<file path="src/rtl/output_packetizer_pkg.sv">
// Shared types and constants for the output packetizer.
// Header layout, FSM encoding and segment data-type codes.
package output_packetizer_pkg;

  localparam int WORD_W  = 32;
  localparam int DTYPE_W = 4;
  localparam int LEN_W   = 16;
  localparam int CNT_W   = 15;

  localparam int HDR_DTYPE_LSB = 28;
  localparam int HDR_RSVD_BIT  = 27;
  localparam int HDR_EOT_BIT   = 26;
  localparam int HDR_EOI_BIT   = 25;
  localparam int HDR_LAST_BIT  = 24;
  localparam int HDR_MARK_BIT  = 16;
  localparam int HDR_LEN_LSB   = 0;

  localparam logic [DTYPE_W-1:0] DT_RAW   = 4'h0;
  localparam logic [DTYPE_W-1:0] DT_CTRL  = 4'h1;
  localparam logic [DTYPE_W-1:0] DT_IMAGE = 4'h2;
  localparam logic [DTYPE_W-1:0] DT_AUDIO = 4'h3;
  localparam logic [DTYPE_W-1:0] DT_META  = 4'h4;
  localparam logic [DTYPE_W-1:0] DT_TEXT  = 4'h5;
  localparam logic [DTYPE_W-1:0] DT_BLOB  = 4'h6;

  typedef enum logic [1:0] {
    ST_IDLE = 2'd0,
    ST_HDR  = 2'd1,
    ST_DATA = 2'd2
  } state_e;

  typedef struct packed {
    logic [DTYPE_W-1:0] dtype;
    logic               eot;
    logic               eoi;
    logic               last;
    logic [LEN_W-1:0]   length;
  } seg_desc_t;

  // 17-bit sum so 65535 rounds up to 16384 without wrapping
  function automatic logic [CNT_W-1:0] word_count(
    input logic [LEN_W-1:0] len
  );
    logic [LEN_W:0] sum;
    sum = {1'b0, len} + 17'd3;
    return sum[LEN_W:2];
  endfunction

  function automatic logic [WORD_W-1:0] tail_mask(
    input logic [1:0] rem
  );
    logic [WORD_W-1:0] m;
    m = '1;
    unique case (1'b1)
      (rem == 2'd1): m = 32'hFF00_0000;
      (rem == 2'd2): m = 32'hFFFF_0000;
      (rem == 2'd3): m = 32'hFFFF_FF00;
      default:       m = '1;
    endcase
    return m;
  endfunction

endpackage

</file>
<file path="src/rtl/output_packetizer_header_encoder.sv">
// Packs a registered segment descriptor into the 32-bit header word.
// Field placement comes from the shared package offsets.
module header_encoder
  import output_packetizer_pkg::*;
(
  input  seg_desc_t           desc_i,
  output logic [WORD_W-1:0]   hdr_o
);

  always_comb begin
    hdr_o = '0;
    hdr_o[HDR_DTYPE_LSB +: DTYPE_W] = desc_i.dtype;
    hdr_o[HDR_RSVD_BIT]             = 1'b0;
    hdr_o[HDR_EOT_BIT]              = desc_i.eot;
    hdr_o[HDR_EOI_BIT]              = desc_i.eoi;
    hdr_o[HDR_LAST_BIT]             = desc_i.last;
    hdr_o[HDR_MARK_BIT]             = 1'b1;
    hdr_o[HDR_LEN_LSB +: LEN_W]     = desc_i.length;
  end

endmodule

</file>
<file path="src/rtl/output_packetizer.sv">
// Segment packetizer: header word then pass-through payload words.
// OUTPUT_PACKETIZER_PAD_EN zeroes unused bytes of the final word.
module output_packetizer
  import output_packetizer_pkg::*;
(
  input  logic                clk,
  input  logic                rst_n,
  input  logic                seg_valid,
  output logic                seg_ready,
  input  logic [DTYPE_W-1:0]  seg_dtype,
  input  logic                seg_eot,
  input  logic                seg_eoi,
  input  logic                seg_last,
  input  logic [LEN_W-1:0]    seg_length,
  input  logic [WORD_W-1:0]   din_data,
  input  logic                din_valid,
  output logic                din_ready,
  output logic [WORD_W-1:0]   dout_data,
  output logic                dout_valid,
  input  logic                dout_ready,
  output logic                busy
);

  state_e            state_q, state_d;
  logic [CNT_W-1:0]  cnt_q, cnt_d;
  seg_desc_t         desc_q, desc_d;
  logic [WORD_W-1:0] hdr_w;
  logic [WORD_W-1:0] data_w;

  header_encoder u_hdr (
    .desc_i (desc_q),
    .hdr_o  (hdr_w)
  );

`ifdef OUTPUT_PACKETIZER_PAD_EN
  logic is_tail;

  assign is_tail = (cnt_q == 15'd1) &&
                   (desc_q.length[1:0] != 2'd0);

  always_comb begin
    data_w = din_data;
    if (is_tail) begin
      data_w = din_data & tail_mask(desc_q.length[1:0]);
    end
  end
`else
  assign data_w = din_data;
`endif

  always_ff @(posedge clk or negedge rst_n) begin
    if (!rst_n) begin
      state_q <= ST_IDLE;
      cnt_q   <= '0;
      desc_q  <= '0;
    end else begin
      state_q <= state_d;
      cnt_q   <= cnt_d;
      desc_q  <= desc_d;
    end
  end

  always_comb begin
    state_d    = state_q;
    cnt_d      = cnt_q;
    desc_d     = desc_q;
    seg_ready  = 1'b0;
    din_ready  = 1'b0;
    dout_valid = 1'b0;
    dout_data  = '0;
    unique case (state_q)
      ST_IDLE: begin
        seg_ready = 1'b1;
        if (seg_valid) begin
          desc_d.dtype  = seg_dtype;
          desc_d.eot    = seg_eot;
          desc_d.eoi    = seg_eoi;
          desc_d.last   = seg_last;
          desc_d.length = seg_length;
          cnt_d         = word_count(seg_length);
          state_d       = ST_HDR;
        end
      end
      ST_HDR: begin
        dout_valid = 1'b1;
        dout_data  = hdr_w;
        if (dout_ready) begin
          state_d = (cnt_q != '0) ? ST_DATA : ST_IDLE;
        end
      end
      ST_DATA: begin
        dout_valid = din_valid;
        din_ready  = dout_ready;
        dout_data  = data_w;
        if (din_valid && dout_ready) begin
          cnt_d = cnt_q - 15'd1;
          if (cnt_q == 15'd1) begin
            state_d = ST_IDLE;
          end
        end
      end
      default: begin
        state_d = ST_IDLE;
      end
    endcase
  end

  assign busy = (state_q != ST_IDLE);

endmodule

</file>
<file path="config.mk">
export PLATFORM = asap7
export DESIGN_NAME = output_packetizer
export DESIGN_NICKNAME = d
export VERILOG_FILES = /design/src/rtl/output_packetizer_pkg.sv /design/src/rtl/output_packetizer_header_encoder.sv /design/src/rtl/output_packetizer.sv
export SDC_FILE = /design/constraint.sdc
export NUM_CORES = 1
export LEC_CHECK = 0
export BUFFER_PORTS_ARGS = -buffer_cell BUFx2_ASAP7_75t_R
export CELL_PAD_IN_SITES_DETAIL_PLACEMENT = 0
export CELL_PAD_IN_SITES_GLOBAL_PLACEMENT = 1
export CORE_AREA = 1 1 12 10.1
export CORNER = BC
export CTS_BUF_LIST = BUFx8_ASAP7_75t_R
export DETAILED_ROUTE_END_ITERATION = 10
export DIE_AREA = 0 0 13 11.1
export PLACE_DENSITY_LB_ADDON = 0.1
export SLEW_MARGIN = 20
export SYNTH_ARGS = -nofsm -noshare
export SYNTH_HDL_FRONTEND = slang
export SYNTH_SLANG_ARGS = --single-unit
export TNS_END_PERCENT = 50
</file>
<file path="constraint.sdc">
# times in ps, capacitances in fF
create_clock -name clk -period 240 [get_ports clk]
set_input_delay 12 -clock clk [delete_from_list [all_inputs] [get_ports clk]]
set_output_delay 12 -clock clk [all_outputs]
set_load 1 [all_outputs]
</file>
<file path="asap7_excerpts/config.mk">
# Some lines of asap7/config.mk
# A value set with ?= is a default, which the design's own settings replace.
export DONT_USE_CELLS          = *x1p*_ASAP7* *xp*_ASAP7*
export DONT_USE_CELLS          += SDF* ICG*
export IO_PLACER_H             ?= M4
export IO_PLACER_V             ?= M5
export MIN_ROUTING_LAYER       ?= M2
export MIN_CLK_ROUTING_LAYER   ?= M4
export MAX_ROUTING_LAYER       ?= M7
</file>
<file path="asap7_excerpts/tech.lef">
# Some lines of asap7/lef/asap7_tech_1x_201209.lef
LAYER M1
  TYPE ROUTING ;
  DIRECTION VERTICAL ;
  PITCH 0.036 ;
  WIDTH 0.018 ;
END M1
LAYER M2
  TYPE ROUTING ;
  DIRECTION HORIZONTAL ;
  WIDTH 0.018 ;
  PITCH 0.045 0.036 ;
END M2
LAYER M3
  TYPE ROUTING ;
  DIRECTION VERTICAL ;
  PITCH 0.036 ;
  WIDTH 0.018 ;
END M3
LAYER M4
  TYPE ROUTING ;
  DIRECTION HORIZONTAL ;
  PITCH 0.048 ;
  WIDTH 0.024 ;
END M4
LAYER M5
  TYPE ROUTING ;
  DIRECTION VERTICAL ;
  PITCH 0.048 ;
  WIDTH 0.024 ;
END M5
LAYER M6
  TYPE ROUTING ;
  DIRECTION HORIZONTAL ;
  PITCH 0.064 ;
  WIDTH 0.032 ;
END M6
LAYER M7
  TYPE ROUTING ;
  DIRECTION VERTICAL ;
  PITCH 0.064 ;
  WIDTH 0.032 ;
  TYPE ROUTING ;
  DIRECTION VERTICAL ;
END M7
# Some lines of asap7/lef/asap7sc7p5t_28_R_1x_220121a.lef
SITE asap7sc7p5t
  CLASS CORE ;
  SIZE 0.054 BY 0.270 ;
END asap7sc7p5t
</file>
<file path="asap7_excerpts/setRC.tcl">
# Some lines of asap7/setRC.tcl
# kohm/um and fF/um, for estimates until the routed wires are extracted.
set_layer_rc -layer M2 -resistance 4.62311E-02 -capacitance 1.84542E-01
set_layer_rc -layer M3 -resistance 3.63251E-02 -capacitance 1.53955E-01
set_layer_rc -layer M4 -resistance 2.03083E-02 -capacitance 1.89434E-01
set_layer_rc -layer M5 -resistance 1.93005E-02 -capacitance 1.71593E-01
set_layer_rc -layer M6 -resistance 1.18619E-02 -capacitance 1.76146E-01
set_layer_rc -layer M7 -resistance 1.25311E-02 -capacitance 1.47030E-01
set_wire_rc -signal -resistance 3.23151E-02 -capacitance 1.73323E-01
set_wire_rc -clock -resistance 5.13971E-02 -capacitance 1.44549E-01
</file>
<file path="asap7_excerpts/cells.lib">
/* Excerpt of the cell library that the flow read, with its values unchanged. It holds, for a
   selection of cell families, the type with the most total area after synthesis (run 1). It also
   covers part of the worst setup path after synthesis (run 1). Some of that path's arcs have their
   delay table, in full. All files have the units and conditions of the first. Everything else is
   left out. */
/* asap7/lib/NLDM/asap7sc7p5t_AO_RVT_FF_nldm_211120.lib.gz */
library (asap7sc7p5t_AO_RVT_FF_nldm_211120) {
  delay_model : table_lookup;
  capacitive_load_unit (1,ff);
  leakage_power_unit : "1pW";
  time_unit : "1ps";
  voltage_unit : "1V";
  nom_temperature : 0;
  nom_voltage : 0.77;
  operating_conditions (PVT_0P77V_0C) {
    process : 1;
    temperature : 0;
    voltage : 0.77;
  }
  cell (AO21x1_ASAP7_75t_R) {
    area : 0.08748;
    leakage_power () {
      value : 82.0151;
    }
    pin (Y) {
      direction : output;
      function : "(A1 * A2) + (B)";
    }
    pin (A1) {
      direction : input;
      capacitance : 0.620008;
    }
    pin (A2) {
      direction : input;
      capacitance : 0.634173;
    }
    pin (B) {
      direction : input;
      capacitance : 0.634463;
    }
  }
}
/* asap7/lib/NLDM/asap7sc7p5t_INVBUF_RVT_FF_nldm_220122.lib.gz */
library (asap7sc7p5t_INVBUF_RVT_FF_nldm_211120) {
  cell (INVx1_ASAP7_75t_R) {
    area : 0.04374;
    leakage_power () {
      value : 32.6162;
    }
    pin (Y) {
      direction : output;
      function : "!A";
    }
    pin (A) {
      direction : input;
      capacitance : 0.683716;
    }
  }
}
/* asap7/lib/NLDM/asap7sc7p5t_SIMPLE_RVT_FF_nldm_211120.lib.gz */
library (asap7sc7p5t_SIMPLE_RVT_FF_nldm_250407) {
  lu_table_template (delay_template_7x7) {
    variable_1 : input_net_transition;
    variable_2 : total_output_net_capacitance;
  }
  cell (AND2x2_ASAP7_75t_R) {
    area : 0.08748;
    cell_leakage_power : 91.3895;
    leakage_power () {
      value : 91.3895;
    }
    pin (Y) {
      direction : output;
      function : "(A * B)";
    }
    pin (A) {
      direction : input;
      capacitance : 0.565527;
    }
    pin (B) {
      direction : input;
      capacitance : 0.577011;
    }
  }
  cell (AND4x1_ASAP7_75t_R) {
    area : 0.10206;
    pin (Y) {
      direction : output;
      function : "(A * B * C * D)";
      timing () {
        related_pin : "C";
        timing_sense : positive_unate;
        timing_type : combinational;
        cell_rise (delay_template_7x7) {
          index_1 ("5, 10, 20, 40, 80, 160, 320");
          index_2 ("0.72, 1.44, 2.88, 5.76, 11.52, 23.04, 46.08");
          values ( \
            "21.228, 24.1138, 28.9572, 37.3467, 52.886, 83.1932, 143.601", \
            "21.9798, 24.868, 29.7015, 38.0986, 53.6316, 83.9564, 144.355", \
            "23.4164, 26.2972, 31.1271, 39.5331, 55.0666, 85.3881, 145.799", \
            "25.615, 28.5882, 33.5261, 42.048, 57.6613, 87.979, 148.364", \
            "29.1102, 32.1489, 37.1619, 45.7675, 61.5482, 92.0354, 152.426", \
            "34.3787, 37.5717, 42.7477, 51.4943, 67.2519, 97.8454, 158.496", \
            "41.9928, 45.6135, 51.1884, 60.309, 76.4172, 107.058, 167.746" \
          );
        }
      }
    }
    pin (A) {
      direction : input;
      capacitance : 0.65759;
    }
    pin (B) {
      direction : input;
      capacitance : 0.613859;
    }
    pin (C) {
      direction : input;
      capacitance : 0.612111;
    }
    pin (D) {
      direction : input;
      capacitance : 0.630056;
    }
  }
  cell (NAND2x1_ASAP7_75t_R) {
    area : 0.08748;
    cell_leakage_power : 73.0228;
    leakage_power () {
      value : 73.0228;
    }
    pin (Y) {
      direction : output;
      function : "(!A) + (!B)";
    }
    pin (A) {
      direction : input;
      capacitance : 1.07898;
    }
    pin (B) {
      direction : input;
      capacitance : 1.08055;
    }
  }
}
/* asap7/lib/NLDM/asap7sc7p5t_SEQ_RVT_FF_nldm_220123.lib */
library (asap7sc7p5t_SEQ_RVT_FF_nldm_220123) {
  lu_table_template (delay_template_7x7) {
    variable_1 : input_net_transition;
    variable_2 : total_output_net_capacitance;
  }
  cell (DFFASRHQNx1_ASAP7_75t_R) {
    area : 0.37908;
    leakage_power () {
      value : 190.671;
    }
    pin (QN) {
      direction : output;
      function : "IQN";
      timing () {
        related_pin : "CLK";
        timing_sense : non_unate;
        timing_type : rising_edge;
        cell_rise (delay_template_7x7) {
          index_1 ("5, 10, 20, 40, 80, 160, 320");
          index_2 ("0.72, 1.44, 2.88, 5.76, 11.52, 23.04, 46.08");
          values ( \
            "36.9439, 40.4758, 46.3054, 55.9834, 72.4464, 103.23, 163.707", \
            "38.459, 42.001, 47.8334, 57.5094, 74.0094, 104.727, 165.441", \
            "41.1668, 44.7092, 50.5411, 60.2201, 76.7139, 107.432, 168.159", \
            "45.1073, 48.6359, 54.4694, 64.1477, 80.6348, 111.372, 172.001", \
            "50.24, 53.786, 59.6159, 69.2883, 85.7843, 116.456, 177.253", \
            "56.9003, 60.432, 66.263, 75.9417, 92.3965, 123.158, 183.723", \
            "64.9872, 68.507, 74.3301, 83.9773, 100.474, 131.281, 191.669" \
          );
        }
      }
    }
    pin (CLK) {
      direction : input;
      capacitance : 0.503152;
    }
    pin (D) {
      direction : input;
      capacitance : 0.623429;
    }
    pin (RESETN) {
      direction : input;
      capacitance : 0.802909;
    }
    pin (SETN) {
      direction : input;
      capacitance : 1.16446;
    }
    ff (IQN,IQNN) {
      clear : "!SETN";
      clocked_on : "CLK";
      next_state : "!D";
      preset : "!RESETN";
    }
  }
}
</file>
# Word level (Yosys, flattened, before mapping)
# Cells that the tools add are included.
word_totals:
  ff_bits: 40
  latchBits: 0
  ram_bits: 0
  mem_bits_ro: 0
  inputBits: 60
  output_inout_bits: 36
  word_cells: 37
  mem_count: 0
op_classes:
  addsub: 2
  mul: 0
  div: 0
  magnitude_cmp: 0
  eq_ne: 7
  shift: 0
  n_mux: 13
  bitwise_logic: 0
  n_reduce_logical: 8
op_table:
  columns: ["op", "count"]
  rows:
  - ["32-bit case mux with 2 select lines", 1]
  - ["15-bit two-way mux", 2]
  - ["15-bit case mux with 2 select lines", 1]
  - ["16-bit by 2-bit adder with 17-bit output (second input constant)", 1]
  - ["15-bit by 1-bit equality test with 1-bit output (second input constant)", 1]
  - ["15-bit nonzero test", 1]
  - ["15-bit by 1-bit subtractor with 15-bit output (second input constant)", 1]
  - ["2-bit two-way mux", 5]
  - ["2-bit != test (second input constant)", 4]
  - ["2-bit case mux with 3 select lines", 1]
  - ["4-bit AND reduction", 1]
  - ["2-bit nonzero test", 2]
  - ["3-bit AND reduction", 1]
  - ["2-bit by 1-bit equality test with 1-bit output (second input constant)", 1]
  - ["2-bit equality test (second input constant)", 1]
  - ["2-bit zero test", 1]
  - ["1-bit two-way mux", 2]
  - ["1-bit case mux with 2 select lines", 1]
  - ["2-bit AND reduction", 1]
  - ["1-bit logical AND", 1]

# Longest topological paths before layout
# Gate-level depths: netlist (run 1).
logic_depth:
  depth_word: 4
  ltp_mapped: 7
  depth_no_buf: 6

# Modules after synthesis
# From an unflattened synthesis (run 1), not the netlist that was laid out.
hier_totals:
  hier_cells: 333
  hier_area_um2: 43.098
modules_own_cells:
  columns: ["mod", "instances", "cells_per_inst", "area_each_um2", "seq_area_each_um2"]
  rows:
  - ["output_packetizer", 1, 299, 40.678, 15.163]
  - ["header_encoder", 1, 34, 2.420, 0.000]

# Worst setup path before layout (run 1)
# Ideal clock, no wire load.
synth_timing:
  path_kind: "flip-flop to flip-flop"
  start: "register cnt_q[6]"
  end: "register cnt_q[11]"
  arrival_time_ps: 174.0
  required_time_ps: 225.3
  slack_ps: 51.3
  stages_incl_launch_ff: 6
  n_path_buf: 0
  period_less_slack_ps: 188.7
  cell_sequence: "DFFASRHQNx1 > AND4x1 > AND5x1 > XNOR2x2 > AO221x1 > OA21x2"
synth_between:
  elab_chain_len: 3
synth_lines:
  columns: ["element", "line", "source"]
  rows:
  - ["from (decl)", "output_packetizer.sv:25", "logic [CNT_W-1:0] cnt_q, cnt_d;"]
  - ["from (signal assigned)", "output_packetizer.sv:58", "cnt_q <= cnt_d;"]
  - ["15-bit by 1-bit subtractor with 15-bit output", "output_packetizer.sv:96", "cnt_d = cnt_q - 15'd1;"]
  - ["15-bit two-way mux", "output_packetizer.sv:95", "if (din_valid && dout_ready) begin"]
  - ["15-bit case mux with 2 select lines", "output_packetizer.sv:71", "unique case (state_q)"]
# No other way between the ends. The select of a mux whose other input is x is not followed.
# A chain may end at the register's enable or synchronous reset.

# Worst setup path in the final report (run 1)
layout_timing:
  start: "register state_q[0]"
  end: "output port dout_data[14]"
layout_between:
  elab_chain_len: 2
  word_cells_on_any_way: 3
  cone_classes: "2 x eq/ne; 1 x mux"
layout_lines:
  columns: ["element", "line", "source"]
  rows:
  - ["from (decl)", "output_packetizer.sv:24", "state_e state_q, state_d;"]
  - ["from (signal assigned)", "output_packetizer.sv:57", "state_q <= state_d;"]
  - ["2-bit equality test or 2-bit by 1-bit equality test with 1-bit output (tied branches)", "output_packetizer.sv:71", null]
  - ["32-bit case mux with 2 select lines *", "output_packetizer.sv:71", null]
  - ["to (decl)", "output_packetizer.sv:18", "output logic [WORD_W-1:0] dout_data,"]
# Mark *: on every way between the ends. The rest lies on a longest branch, timed or not.

# Use of the excerpt's cells after synthesis (run 1)
synth_cells_by_type:
  columns: ["cell", "count", "area_um2"]
  rows:
  - ["DFFASRHQNx1", 40, 15.163]
  - ["AO21x1", 46, 4.024]
  - ["AND2x2", 29, 2.537]
  - ["INVx1", 36, 1.575]
  - ["AND4x1", 14, 1.429]
  - ["NAND2x1", 13, 1.137]
  - ["types not in the excerpt (30)", 120, 13.982]
  - ["all cells", 298, 39.847]

# Slew, load and delay along the worst setup path after synthesis (run 1)
# Ideal clock, no wire load.
synth_launch:
  path_kind: "flip-flop to flip-flop"
  launch_clk_at_ps: 0.0
synth_arcs:
  columns: ["cell", "pins", "edge_in_out", "input_transition_ps", "output_load_fF", "cell_delay_ps", "out_arrival_ps"]
  rows:
  - ["DFFASRHQNx1", "CLK to QN", "rise to rise", 0.0, 5.14, 52.4, 52.4]
  - ["AND4x1", "C to Y", "rise to rise", 40.3, 3.40, 35.1, 87.5]
  - ["AND5x1", "E to Y", "rise to rise", 26.5, 1.01, 32.3, 119.7]
  - ["XNOR2x2", "B to Y", "rise to rise", 14.4, 0.57, 21.5, 141.3]
  - ["AO221x1", "B1 to Y", "rise to rise", 6.6, 0.64, 17.1, 158.4]
  - ["OA21x2", "B to Y", "rise to rise", 9.6, 0.62, 15.6, 174.0]
synth_capture:
  arrival_time_ps: 174.0
  required_time_ps: 225.3
  slack_ps: 51.3

==> results of run 1 <==
[cells in the final DEF, fill, tap and decap left out, types with 2 or more instances in the layout]
| cell | instances |
|---|---|
| AND3x1 | 19 |
| INVx2 | 3 |
| XNOR2x2 | 7 |
| OA211x2 | 4 |
| NOR2x1 | 3 |
| AND2x2 | 29 |
| TIEHIx1 | 40 |
| DFFASRHQNx1 | 40 |
| OA21x2 | 2 |
| OAI21x1 | 6 |
| AOI21x1 | 3 |
| AO32x1 | 4 |
| AOI221x1 | 2 |
| AND4x1 | 14 |
| AO21x1 | 46 |
| NAND2x1 | 13 |
| INVx1 | 36 |
| OAI22x1 | 2 |
| BUFx8 | 6 |
| BUFx2 | 103 |
| AO221x1 | 2 |
| AND5x1 | 5 |
| AO22x1 | 23 |
| AND4x2 | 3 |
| BUFx3 | 8 |
| XOR2x2 | 6 |
[timing repair]
action                                  CTS  global route
endpoints found under the hold margin     8             0
setup buffers                             0             1
hold buffers                              8             0
endpoints found under the setup margin    0            13
gates resized for setup                   0             0
[synth_stat cells (all sizes together)]
cell	instances
AND2	30
AND3	20
AND4	17
AND5	6
AO21	46
AO22	23
AO221	2
AO222	1
AO32	4
AOI21	3
AOI221	2
BUF	17
DFFASRHQN	40
INV	38
NAND2	13
NOR2	3
OA21	2
OA211	4
OAI21	6
OAI22	2
OR2	1
OR3	2
OR4	1
OR5	1
TIEHI	1
XNOR2	7
XOR2	6
[metrics by stage]
step,setup WS [ps],instances
after detailed placement,40.4,489
final,17.0,506
after global placement,42.7,489
after global routing,6.97,506
after floorplan,51.3,337
after CTS,6.21,505
[area by class of cell]
class / instances / share of cell area [%]
inverters: 38 / 3.30
flip-flops and latches: 40 / 29.4
well taps: 66 / 3.73
repair buffers: 112 / 16.2
tie cells: 40 / 3.39
clock inverters: 2 / 0.226
multi-input cells: 202 / 41.8
clock buffers: 6 / 2.03
[sequential cells by signal, indices dropped and copies added (netlist names)]
register	count
desc_q	23
cnt_q	15
state_q	2
[power by group through the flow]
stage               Clock [mW]  Sequential, mW  Combinational, mW
detailed placement           0           0.536              0.870
CTS                      0.207           0.530              0.876
floorplan                    0           0.514              0.674
finish                   0.204           0.523              0.883
global route             0.215           0.531              0.930
global placement             0           0.533              0.869
[routing by layer]
metal,track usage [%],vias up,share of wire [%]
M7,0,-,0
M6,0,0,0
M5,2.77,0,5.6
M4,2.98,73,9.7
M3,14.8,229,44
M2,20.4,1851,41
M1,-,1301,-
[critical path, cell delays in order, from the launching register on]
cell	delay, ps
DFFASRHQNx1	64
AND2x2	43
BUFx3	29
AO22x1	21
BUFx2	14
[worst paths after layout]
path                       slack [ps]             to  cells after the start
hold reg to reg                    48      desc_q[3]                      2
hold / removal                     -4     desc_q[20]                      1
setup reg to reg                   36      cnt_q[11]                      5
max in group asynchronous         211     state_q[0]                      1
min in group clk                    3     desc_q[13]                      3
setup / recovery                   17  dout_data[14]                      4
[cell families after synthesis]
family | after synthesis | share of synthesized area, %
simple gates | 94 | 22.8
xor+xnor | 13 | 5.23
other cells | 1 | 0.110
buf+inv | 55 | 7.68
flops | 40 | 38.1
compound gates | 95 | 26.1
==> impl_metrics.py, run 1 <==
metrics = {
    "yosys": {
        "yosysUniqueCellTypes": 36,
        "synth_largest_area_cell": "DFFASRHQNx1",
        "synth_area_um2": 39.8,
        "synth_seq_cells": 40,
        "yosysSeqAreaShare_pct": 38.1,
        "synthCells": 298,
        "yosysTopAreaCellShare_pct": 38.1,
        "ys_warn_count": 1,
        "syn_area_per_cell_um2": 0.134,
        "synth_area_leaders": "DFFASRHQNx1, AO21x1, AO22x1, AND2x2, AND3x1",
    },
    "die": {
        "coreArea_um2": 97.7,
        "die-area_um2": 144,
        "io_pins": 96,
        "initial_core_util_pct": 40.8,
        "die_h_um": 11.1,
        "core.rowCount": 33,
        "die_width_um": 13,
    },
    "setup_path": {
        "cp_data_required_time_ps": 228,
        "crit_arrival_ps": 211,
        "r2r-start": "cnt_q[0]",
        "critPathMaxFanout": 20,
        "crit_path_start_kind": "flip-flop",
        "end_kind": "primary output",
        "crit_type": "flip-flop to primary output",
        "crit_path_start": "state_q[0]",
    },
    "global_routing": {
        "gr-usage-all-layers_pct": 8.30,
        "grt_remaining_overflow": 0,
        "grt_pass1_vias": 3253,
        "grt_start_max_net_pins": 41,
        "grt_pass1_wl_um": 1550,
    },
    "power": {
        "ir_worst_vdd_mv": 11.3,
        "leakagePower_nw": 25.9,
        "total_power_mw": 1.61,
        "clkPwrFrac_pct": 12.7,
        "pwr-share-comb_pct": 54.8,
        "power_switching_uw": 626,
        "p_per_area_nw_per_um2": 31200,
        "intPower_uw": 985,
        "swShare_pct": 38.8,
        "pwr-share-seq_pct": 32.5,
    },
    "place": {
        "postPlaceCellArea_um2": 49.8,
        "dp_hpwl_um": 742,
        "gp_congestion": 0.527,
        "io_buffers": 95,
    },
    "clock_tree": {
        "cts_tree": "built",
        "clock-sinks": 40,
        "path_clk_slew_ps": 13,
        "clock_latency_ps": 36,
        "clk_path_buf_depth": 2,
        "htree_levels": 2,
        "cts_root_buffer": "BUFx8",
        "cts-buffers-inserted": 5,
    },
    "sta": {
        "setup_tns_ps": 0,
        "min_period_ps": 223,
        "fin_crit_sh_pct": 92.9,
        "max_slew_margin_pct": 54.8,
        "fmax_mhz": 4480,
        "slew_viol_final": 0,
        "tightest_slew_ps": 145,
        "hold_ws_ps": -4.28,
        "rsz0062_at_grt": "no",
        "fin_skew_ps": 2.17,
        "finalHoldViolCount": 3,
        "setup_violations": 0,
    },
    "run_status": {
        "status": "complete, but fails checks",
        "failed_checks": "negative hold slack",
    },
    "finish": {
        "regArea_um2": 15.2,
        "nNetsFinal": 499,
        "multiInputGateArea_um2": 21.6,
        "fillers": 582,
        "fin_util_pct": 52.9,
        "drive_gt1_share_pct": 40.7,
        "postLayoutCellArea_um2": 51.6,
        "antenna_cells": 0,
        "syn_to_final_growth_pct": 29.6,
    },
    "drt": {
        "drt_iter0_drc": 102,
        "via_per_inst": 6.83,
        "ant_nets": 0,
        "routedWlPerCell_um": 1.95,
        "firstDrtPassIters": 4,
        "wl_m4_um": 96,
        "drc": 0,
        "num_vias": 3454,
        "drt-m2-wl_um": 401,
        "wl_m3_um": 432,
        "drt_wl_total_um": 987,
    },
    "worst_hold_path": {
        "hold_class": "input port to asynchronous set/reset pin",
    },
    "job": {
        "cap_violations": 0,
    },
}
Power figures use the tool's default switching activity.
==> run 2, diff against run 1 <==
Settings changed: CELL_PAD_IN_SITES_DETAIL_PLACEMENT 0 to default, CELL_PAD_IN_SITES_GLOBAL_PLACEMENT 1 to default, CORE_AREA 1 1 12 10.1 to 1 1 11.1 9.3, DIE_AREA 0 0 13 11.1 to 0 0 12.1 10.3, PLACE_DENSITY from default to 0.78, PLACE_DENSITY_LB_ADDON 0.1 to default, TNS_END_PERCENT 50 to default.
==> run 2 against run 1 <==
Compared with the run above:
- the run now ends clean
- setup slack got worse by 1.6 ps
- utilization grew 10 points
- clock skew rose by 0.18 ps
- critical endpoint is now dout_data[11]
- highest routed layer unchanged
==> impl_metrics.py, run 2 (synthesized netlist as in run 1, its figures left out) <==
metrics = {
    "finish": {
        "syn_to_final_growth_pct": 28.7,
        "fin_util_pct": 63.0,
        "nNetsFinal": 498,
        "final_cell_mix": "BUFx2, AO21x1, DFFASRHQNx1, TIEHIx1, INVx1",
        "postLayoutCellArea_um2": 51.3,
        "largest_register_ffs": 23,
        "final_common_cell": "BUFx2",
        "reg.largest.list": "desc_q x23, cnt_q x15, state_q x2",
        "drive_gt1_share_pct": 40.5,
        "top_register": "desc_q",
        "antenna_cells": 0,
    },
    "setup_path": {
        "rrSetupSlack_ps": 36,
        "slowest_stage": "DFFASRHQNx1",
        "crit_path_start": "state_q[1]",
        "r2r-start": "cnt_q[0]",
        "path_cells": "INVx3 -> AND2x2 -> AO22x1 -> BUFx2",
        "cp_data_required_time_ps": 228,
        "timing.critical_path.depth": 4,
        "end_kind": "primary output",
        "critical_path.top_delay_family": "flip-flops",
        "crit_path_end": "dout_data[11]",
        "crit_type": "flip-flop to primary output",
        "critPathMaxFanout": 33,
        "worst-path-buf-inv": 2,
        "cp_slowest_stage_delay_ps": 65,
        "crit_path_start_kind": "flip-flop",
        "worst_r2r_path_depth": 5,
        "r2r_end": "cnt_q[11]",
        "crit_arrival_ps": 213,
    },
    "place": {
        "dp_hpwl_um": 730,
        "pre_cts_slack_ps": 39.6,
        "gp_congestion": 0.621,
        "postPlaceCellArea_um2": 49.5,
        "io_buffers": 95,
    },
    "drt": {
        "drt-m2-wl_um": 334,
        "ant_nets": 0,
        "drt_wl_total_um": 969,
        "via_per_inst": 6.98,
        "wl_m4_um": 141,
        "num_vias": 3485,
        "drc": 0,
        "firstDrtPassIters": 4,
        "drt_iter0_drc": 73,
        "wl_m3_um": 441,
        "routedWlPerCell_um": 1.94,
    },
    "global_routing": {
        "grt_pass1_vias": 3220,
        "grt_start_max_net_pins": 41,
        "grt_pass1_wl_um": 1520,
        "grt_remaining_overflow": 0,
        "gr-usage-all-layers_pct": 9.27,
    },
    "die": {
        "core.rowCount": 30,
        "coreArea_um2": 81.4,
        "die_width_um": 12.1,
        "initial_core_util_pct": 49.0,
        "die_h_um": 10.3,
        "io_pins": 96,
        "die-area_um2": 125,
    },
    "sta": {
        "rsz0062_at_grt": "no",
        "tightest_slew_ps": 134,
        "fmax_mhz": 4450,
        "min_period_ps": 225,
        "finalHoldViolCount": 0,
        "fin_skew_ps": 2.34,
        "setup_tns_ps": 0,
        "fin_crit_sh_pct": 93.6,
        "setup_ws_ps": 15.4,
        "slew_viol_final": 0,
        "setup_violations": 0,
        "max_slew_margin_pct": 58.2,
    },
    "worst_hold_path": {
        "hold_class": "input port to asynchronous set/reset pin",
    },
    "clock_tree": {
        "cts_tree": "built",
        "clock_latency_ps": 37,
        "cts_root_buffer": "BUFx8",
        "clk_path_buf_depth": 2,
        "htree_levels": 2,
        "cts-buffers-inserted": 5,
        "cts_resized": 0,
        "clock-sinks": 40,
        "path_clk_slew_ps": 13,
    },
    "power": {
        "pwr-share-seq_pct": 33.3,
        "p_per_area_nw_per_um2": 31200,
        "power_switching_uw": 634,
        "leakagePower_nw": 25.7,
        "swShare_pct": 39.7,
        "clkPwrFrac_pct": 12.3,
        "total_power_mw": 1.60,
        "pwr-share-comb_pct": 54.4,
        "intPower_uw": 964,
        "ir_worst_vdd_mv": 11.7,
    },
    "run_status": {
        "status": "finished, final reports clean",
    },
    "job": {
        "cap_violations": 0,
    },
}
## run 2: cell count changes in the layout (fill, tap and decap cells not counted), sizes merged
cell	delta
BUF	-2
INV	+1
## run 2: layout make-up
type / instances / area, um2
clock buffers: 5 / 0.875
clock inverters: 3 / 0.219
fillers: 472 / 30.1
inverters: 38 / 1.71
multi-input cells: 202 / 21.6
flip-flops and latches: 40 / 15.2
well taps: 60 / 1.75
tie cells: 40 / 1.75
repair buffers: 111 / 8.25
## run 2: worst reg2reg max path, stage delays in order (launching register included)
cell and delay, ps:
DFFASRHQNx1 53, AND4x1 47, AND5x1 36, XNOR2x2 22, AO221x1 18, OA21x2 16
## run 2: stage by stage
stage,hold slack (ps),cells
after floorplan,-4.90,337
after global placement,37.1,482
after detailed placement,38.1,482
after CTS,2.44,499
after global routing,2.56,499
final,0.357,499
## run 2: power by group through the flow
stage | sequential (mW) | combinational, mW | clock, mW
after floorplan | 0.514 | 0.674 | 0
after global placement | 0.533 | 0.856 | 0
after detailed placement | 0.536 | 0.863 | 0
after CTS | 0.531 | 0.869 | 0.196
after global routing | 0.540 | 0.910 | 0.202
final | 0.532 | 0.869 | 0.197
## run 2: how the worst min path moves through the flow
stage,endpoint,startpoint,slack [ps],cells after the start
2_1_floorplan,cnt_q[0],rst_n,-5,0
3_3_place_gp,state_q[0],dout_ready,37,3
3_5_place_dp,state_q[0],dout_ready,38,3
4_1_cts,desc_q[2],rst_n,2,1
5_1_grt,desc_q[3],seg_length[3],3,3
6_report,desc_q[2],rst_n,0.4,1
## run 2: per-layer routing
layer  vias up  share of wire (%)  track usage [%]
M1        1299                  -                -
M2        1842                 34             21.4
M3         282                 46             17.3
M4          62                 15             3.49
M5           0                5.3             3.48
M6           0                  0                0
M7           -                  0                0
## run 2: repair_timing
action                    CTS  global route
setup buffers               0             0
hold endpoints to repair    9             0
hold buffers                9             0
